**src/rtl/tow_pkg.sv**
```systemverilog
// Shared types and constants for the tug-of-war scorer.
// Holds the play-state enum, default geometry and the speed-step clamp.
package tow_pkg;

    typedef enum logic [1:0] {
        PLAY  = 2'd0,
        WON   = 2'd1,
        MATCH = 2'd2
    } play_t;

    localparam int DEF_STEPS      = 3;
    localparam int DEF_SPEED_STEP = 2;
    localparam int DEF_MATCH_LEN  = 3;

    // A fast win never moves less than one step nor jumps past the end LED.
    function automatic int clamp_speed(input int spd, input int steps);
        if (spd < 1) return 1;
        if (spd > steps) return steps;
        return spd;
    endfunction

endpackage

```
**src/rtl/tow_led_decode.sv**
```systemverilog
// Combinational rope display: one-hot position while playing,
// or the winner's half lit once a game is decided.
module tow_led_decode
    import tow_pkg::*;
#(
    parameter int STEPS = DEF_STEPS,
    parameter int PW    = 4
) (
    input  logic signed [PW-1:0]  pos,
    input  logic                  lwin,
    input  logic                  rwin,
    output logic [2*STEPS:0]      led
);

    for (genvar i = 0; i < 2*STEPS+1; i++) begin : g_bit
        localparam logic signed [PW-1:0] IDX = PW'(i - STEPS);
        assign led[i] = rwin ? (i > STEPS) :
                        lwin ? (i < STEPS) :
                               (pos == IDX);
    end

endmodule

```
**src/rtl/tow_scorer_param.sv**
```systemverilog
// Parametrised tug-of-war scorer: applies round results to a signed rope
// position, detects game wins, counts games per side and flags match end.
module tow_scorer_param
    import tow_pkg::*;
#(
    parameter int STEPS      = DEF_STEPS,
    parameter int SPEED_STEP = DEF_SPEED_STEP,
    parameter bit SNAP_BACK  = 1'b1,
    parameter int MATCH_LEN  = DEF_MATCH_LEN,
    parameter int GW         = 4
) (
    input  logic              clk,
    input  logic              rst,
    input  logic              winrnd,
    input  logic              right,
    input  logic              tie,
    input  logic              leds_on,
    input  logic              fake,
    input  logic              winspeed,
    input  logic              new_game,
    output logic [2*STEPS:0]  led,
    output logic              lwin,
    output logic              rwin,
    output logic [GW-1:0]     left_games,
    output logic [GW-1:0]     right_games,
    output logic              match_over,
    output logic              accepted,
    output logic              penalty
);

    localparam int LED_W = 2*STEPS + 1;
    localparam int SPD   = clamp_speed(SPEED_STEP, STEPS);
    // Wide enough to hold an overshoot of up to 2*STEPS either way.
    localparam int PW    = $clog2(2*STEPS + 2) + 1;
    localparam logic signed [PW-1:0] SMAX    = PW'(STEPS);
    localparam logic signed [PW-1:0] SMIN    = PW'(-STEPS);
    localparam logic [LED_W-1:0]     LED_RST = LED_W'(1) << STEPS;

    play_t                 state, state_n;
    logic signed [PW-1:0]  pos, pos_n, step, cand;
    logic                  lwin_n, rwin_n, acc_n, pen_n, toward_r;
    logic [GW-1:0]         lg_n, rg_n, lg_inc, rg_inc;
    logic [LED_W-1:0]      led_n;

    assign lg_inc = (left_games  == '1) ? left_games  : left_games  + 1'b1;
    assign rg_inc = (right_games == '1) ? right_games : right_games + 1'b1;

    always_ff @(posedge clk) begin
        if (rst) begin
            state       <= PLAY;
            pos         <= '0;
            led         <= LED_RST;
            lwin        <= 1'b0;
            rwin        <= 1'b0;
            left_games  <= '0;
            right_games <= '0;
            accepted    <= 1'b0;
            penalty     <= 1'b0;
        end else begin
            state       <= state_n;
            pos         <= pos_n;
            led         <= led_n;
            lwin        <= lwin_n;
            rwin        <= rwin_n;
            left_games  <= lg_n;
            right_games <= rg_n;
            accepted    <= acc_n;
            penalty     <= pen_n;
        end
    end

    always_comb begin
        state_n  = state;
        pos_n    = pos;
        lwin_n   = lwin;
        rwin_n   = rwin;
        lg_n     = left_games;
        rg_n     = right_games;
        acc_n    = 1'b0;
        pen_n    = 1'b0;
        toward_r = right;
        step     = PW'(1);
        cand     = pos;
        if (new_game && state != MATCH) begin
            pos_n   = '0;
            lwin_n  = 1'b0;
            rwin_n  = 1'b0;
            state_n = PLAY;
        end else if (winrnd && state == PLAY) begin
            acc_n = 1'b1;
            if (!tie) begin
                // Jump or decoy: the presser is pushed back a single step.
                if (!leds_on || fake) begin
                    toward_r = !right;
                    pen_n    = 1'b1;
                end else if (winspeed) begin
                    step = PW'(SPD);
                end
                if (SNAP_BACK && pos == SMAX && !toward_r)
                    cand = PW'(1);
                else if (SNAP_BACK && pos == SMIN && toward_r)
                    cand = PW'(-1);
                else
                    cand = toward_r ? pos + step : pos - step;

                if (cand > SMAX) begin
                    rwin_n  = 1'b1;
                    rg_n    = rg_inc;
                    state_n = (rg_inc >= GW'(MATCH_LEN)) ? MATCH : WON;
                end else if (cand < SMIN) begin
                    lwin_n  = 1'b1;
                    lg_n    = lg_inc;
                    state_n = (lg_inc >= GW'(MATCH_LEN)) ? MATCH : WON;
                end else begin
                    pos_n = cand;
                end
            end
        end
    end

    assign match_over = (state == MATCH);

    // Decode the next state so the registered display moves on the same edge.
    tow_led_decode #(.STEPS(STEPS), .PW(PW)) u_decode (
        .pos  (pos_n),
        .lwin (lwin_n),
        .rwin (rwin_n),
        .led  (led_n)
    );

endmodule

```
**config.mk**
```make
export PLATFORM = ihp-sg13g2
export DESIGN_NAME = tow_scorer_param
export DESIGN_NICKNAME = d
export VERILOG_FILES = /design/src/rtl/tow_pkg.sv /design/src/rtl/tow_led_decode.sv /design/src/rtl/tow_scorer_param.sv
export SDC_FILE = /design/constraint.sdc
export NUM_CORES = 1
export LEC_CHECK = 0
export BUFFER_PORTS_ARGS = -buffer_cell sg13g2_buf_2
export CORE_MARGIN = 20
export CORE_UTILIZATION = 43
export CTS_CLUSTER_SIZE = 8
export DETAILED_ROUTE_END_ITERATION = 7
export SLEW_MARGIN = 20
export SYNTH_ARGS = -nofsm -noshare
export SYNTH_HDL_FRONTEND = slang
export SYNTH_SLANG_ARGS = --single-unit
```
**constraint.sdc**
```tcl
create_clock -name clk -period 2.7 [get_ports clk]
set_input_delay 0.27 -clock clk [delete_from_list [all_inputs] [get_ports clk]]
set_output_delay 0.27 -clock clk [all_outputs]
set_load 0.005 [all_outputs]
```
==> results.md <==
- Row generation in the floorplan step produced 21 rows.
- At the later pin of the worst-skew pair, clock insertion delay measures 190 ps.
- In this run the worst path has a maximum fanout of 6.
- The critical path's top delay family is compound AO/OA/AOI/OAI gates.
- At the worst endpoint, the required time is 2750 ps.
- The pin slew with the least headroom to its limit is 383.4 ps.
- The repair_antennas step left the layout with diodes totalling 0.
- In this run the standard cell core region covers around 6600 µm².
- The cell area that synthesis handed to floorplanning was 3019 µm².
- Buffers inserted during clock tree synthesis total 5.
- The library cell contributing the largest single delay on the critical path is sg13g2_a221oi_1.
- Of the total power, registers draw 69.5%.
- The critical path is of the reg2reg type.
- The HPWL after detailed placement is ~4400 µm.
- The CTS root buffer is sg13g2_buf_4.
- From synthesis to final layout, the design area changed by 14.24%.
- For this design the static power due to leakage is about 210 nW.
- The well-tap cell count is 0.
- Summed over all layers, the routed wires come to approximately 5500 µm.
- The number of pins exceeding their max-slew limit in the final report was 0.
- The number of max-fanout violations in the final report is 0.
- The portion of total power attributed to combinational logic is under 10%.
- The clock tree from TritonCTS is done.
- Dividing the synthesized area by the synthesized cell count gives around 15 µm².
- Once the clock tree was built, the resizer swapped 0 gates to a different size.
- The combined global-route utilization of all metal layers is under 10%.
- The number of buffers added for setup after CTS is 0.
- The sequential cell area fraction in the yosys report is 40.57%.
- In this run the count of I/O pins placed on the die edge is 29.
- The initial utilization of the core area, before any placement, comes to 45.54%.
- The final critical path takes up 68.33% of the cycle.
- Setup repair after global routing left no endpoint under its margin.
- The longest clock path from root to sink contains 2 buffers.
- The count of final setup violators is 0.
- The final estimated routing congestion in global placement is 0.5017.
- The number of nets still failing antenna checks after routing is 0.
- The gate count after technology mapping is 208.
- Summed over all nets, the switching power comes to 0.0001252 W.
- In the final layout, the multi-input gates occupy 1573 µm².
- In this run switching power makes up 17.22% of total power.
- After global routing the overflow that remains totals 0.
- The tightest min-delay check is of the in2reg type.
- The power per standard cell area is 210.9 nW/µm².
- The final-report hold violation count is 0.
- Traced cell by cell, the critical path runs through buf_1 > buf_1 > or2_1 > a221oi_1 > o21ai_1 > a221oi_1 > a221oi_1 > nand4_1 > o21ai_1.
- The number of global-route vias before repair is 1560.
- The number of H-tree levels is 2.
- The number of clock sinks is 25.
- Across the routed clock network, the largest skew measured is ~5.3 ps.
- The endpoint type of the worst setup path is a register.
- The worst path buffer plus inverter count is 2.
- For this run, the number of Yosys warnings is 1.
- Dividing the detail-routed wire length by the instance count gives a little over 20 µm.
- The ratio of routed vias to standard cells is ~5.9.
- The most used flip-flop cell after synthesis is sg13g2_dfrbpq_1.
- After clock tree synthesis, the clock-pin slew on the worst setup and hold paths is 50 ps.
- Counting the fill cells in the layout gives 401.
- The share of total power dissipated in the clock network is a little over a fifth.
- STA classifies the critical path startpoint as a register.
- The number of nets in the final layout is 275.
- The flop and latch count out of synthesis is 25.
- The internal power contribution is 0.0006019 W.
- Subtracting the final worst setup slack from the clock period gives about 1800 ps.
- The number of hold buffers added after CTS was 0.
- The number of antenna violations at the first check in global routing was 0.
- The achievable frequency is about 0.54 GHz.
- The largest single stage delay on the critical path is 340 ps.
- The die extent in y is 123.8 µm.
- The overall power is 0.0007273 W.
- Entering global routing, the biggest net connects 9 pins.
- For the final routed database, the setup TNS stands at 0 ps.
- Leaving out fill and tap cells, the most frequent cell in the layout is sg13g2_buf_2.
- The via count of the routed design is around 1600.
- After synthesis, the netlist uses 34 different library cells.
- The number of iterations in the first detailed-routing pass is 4.
- The data arrival time of the critical path is 1900 ps.
- The flow ran to the end, and the final reports show no timing, DRC or antenna violations.
- In this run, the number of DRC markers left after iteration 0 of detailed routing was 142.
- The worst max-slew margin expressed relative to the limit is 84.71%.
- The tool flagged a number of max-cap violations equal to 0.
- The width of the chip is 123.8 µm.
- Across the whole layout, storage elements account for 1225 µm².
- In the routed design, unresolved DRC markers number 0.
- In the layout the commonest cells are sg13g2_buf_2 (28), sg13g2_dfrbpq_1 (25), sg13g2_tiehi (25).
- The die covers 15330 µm².
- The fraction of final layout cells with drive strength greater than 1 is 15.36%.
- The first global-routing pass estimated 9201 µm of wire.
- The quantity of I/O buffers inserted on ports is 28.
- By instance count, the cell type seen most on the critical path is sg13g2_a221oi_1.
- VDD sags by at most 1734 µV.
## metal layers
| layer | vias up | GRT usage, % | wire length (µm) |
|---|---|---|---|
| Metal1 | 845 | - | - |
| Metal2 | 686 | 13.65 | 2992 |
| Metal3 | 41 | 7.448 | 2297 |
| Metal4 | 0 | 0 | 184 |
| Metal5 | - | 0 | 0 |
## final cells by class
class	count	area share, %
clock buffer	5	2.104
clock inverter	3	0.4734
inverter	12	1.999
multi-input combinational	161	45.61
sequential	25	35.51
tie	25	5.260
timing repair buffer	36	9.048
## through the flow
stage                     worst slack, ps  instances  util [%]  cell area [µm²]  hold slack [ps]
after floorplan                      1089        232         -             3193            275.5
after global placement              719.1        259     50.68             3360            287.1
after detailed placement            702.6        259     50.68             3360            292.0
after CTS                           860.2        267     52.03             3449            233.0
after global routing                680.8        267     52.03             3449            234.4
final                               855.1        267     52.03             3449            235.0
## Yosys cell counts (all sizes together), types with 3 or more instances
cell type,count,area share [%]
inv,12,2.3
buf,9,4.8
xnor2,3,1.4
a21oi,19,5.7
and2,9,2.7
nand2b,9,2.9
dfrbpq,25,41
a22oi,3,1.1
nand4,5,1.8
nand2,12,2.9
nor3,14,4.2
a21o,3,1.3
nand3,15,4.5
nor2,17,4.1
o21ai,20,6.0
a221oi,4,1.9
mux2,4,2.4
or2,5,1.6
nor4,4,1.4
nor2b,6,1.9
## power by group through the flow
stage	logic, W	clock network (W)	registers (W)
floorplan	0.0000543	0	0.000512
global placement	0.0000673	0	0.000513
detailed placement	0.0000673	0	0.000513
CTS	0.0000675	0.000159	0.000505
global route	0.0000774	0.000170	0.000505
finish	0.0000682	0.000153	0.000506
## cell families (layout without fill, tap and decap cells)
group | after synthesis | after routing | synth area share, %
AO/OA/AOI/OAI | 49 | 49 | 16.04
XOR/XNOR | 4 | 4 | 1.923
buffers and inverters | 21 | 56 | 7.092
flip-flops | 25 | 25 | 40.57
multiplexers | 4 | 4 | 2.404
other | 1 | 25 | 0.2404
AND/OR/NAND/NOR | 104 | 104 | 31.73
## sequential cells by signal (all words and copies together), names as in the netlist
| register | flops |
|---|---|
| accepted | 1 |
| state | 2 |
| lwin | 1 |
| left_games | 4 |
| right_games | 4 |
| rwin | 1 |
| penalty | 1 |
| led | 7 |
| pos | 4 |
## final timing paths
path | startpoint | to | slack (ps) | depth (start not counted)
worst max-delay path | pos[0]$_SDFF_PP0_ | led[2]$_SDFF_PP0_ | 860 | 9
worst min-delay path | rst | led[5]$_SDFF_PP0_ | 230 | 2
worst max register to register | pos[0]$_SDFF_PP0_ | led[2]$_SDFF_PP0_ | 860 | 9
worst min register to register | state[0]$_SDFFE_PP0P_ | accepted$_SDFF_PP0_ | 300 | 1
Power figures use the tool's default switching activity.
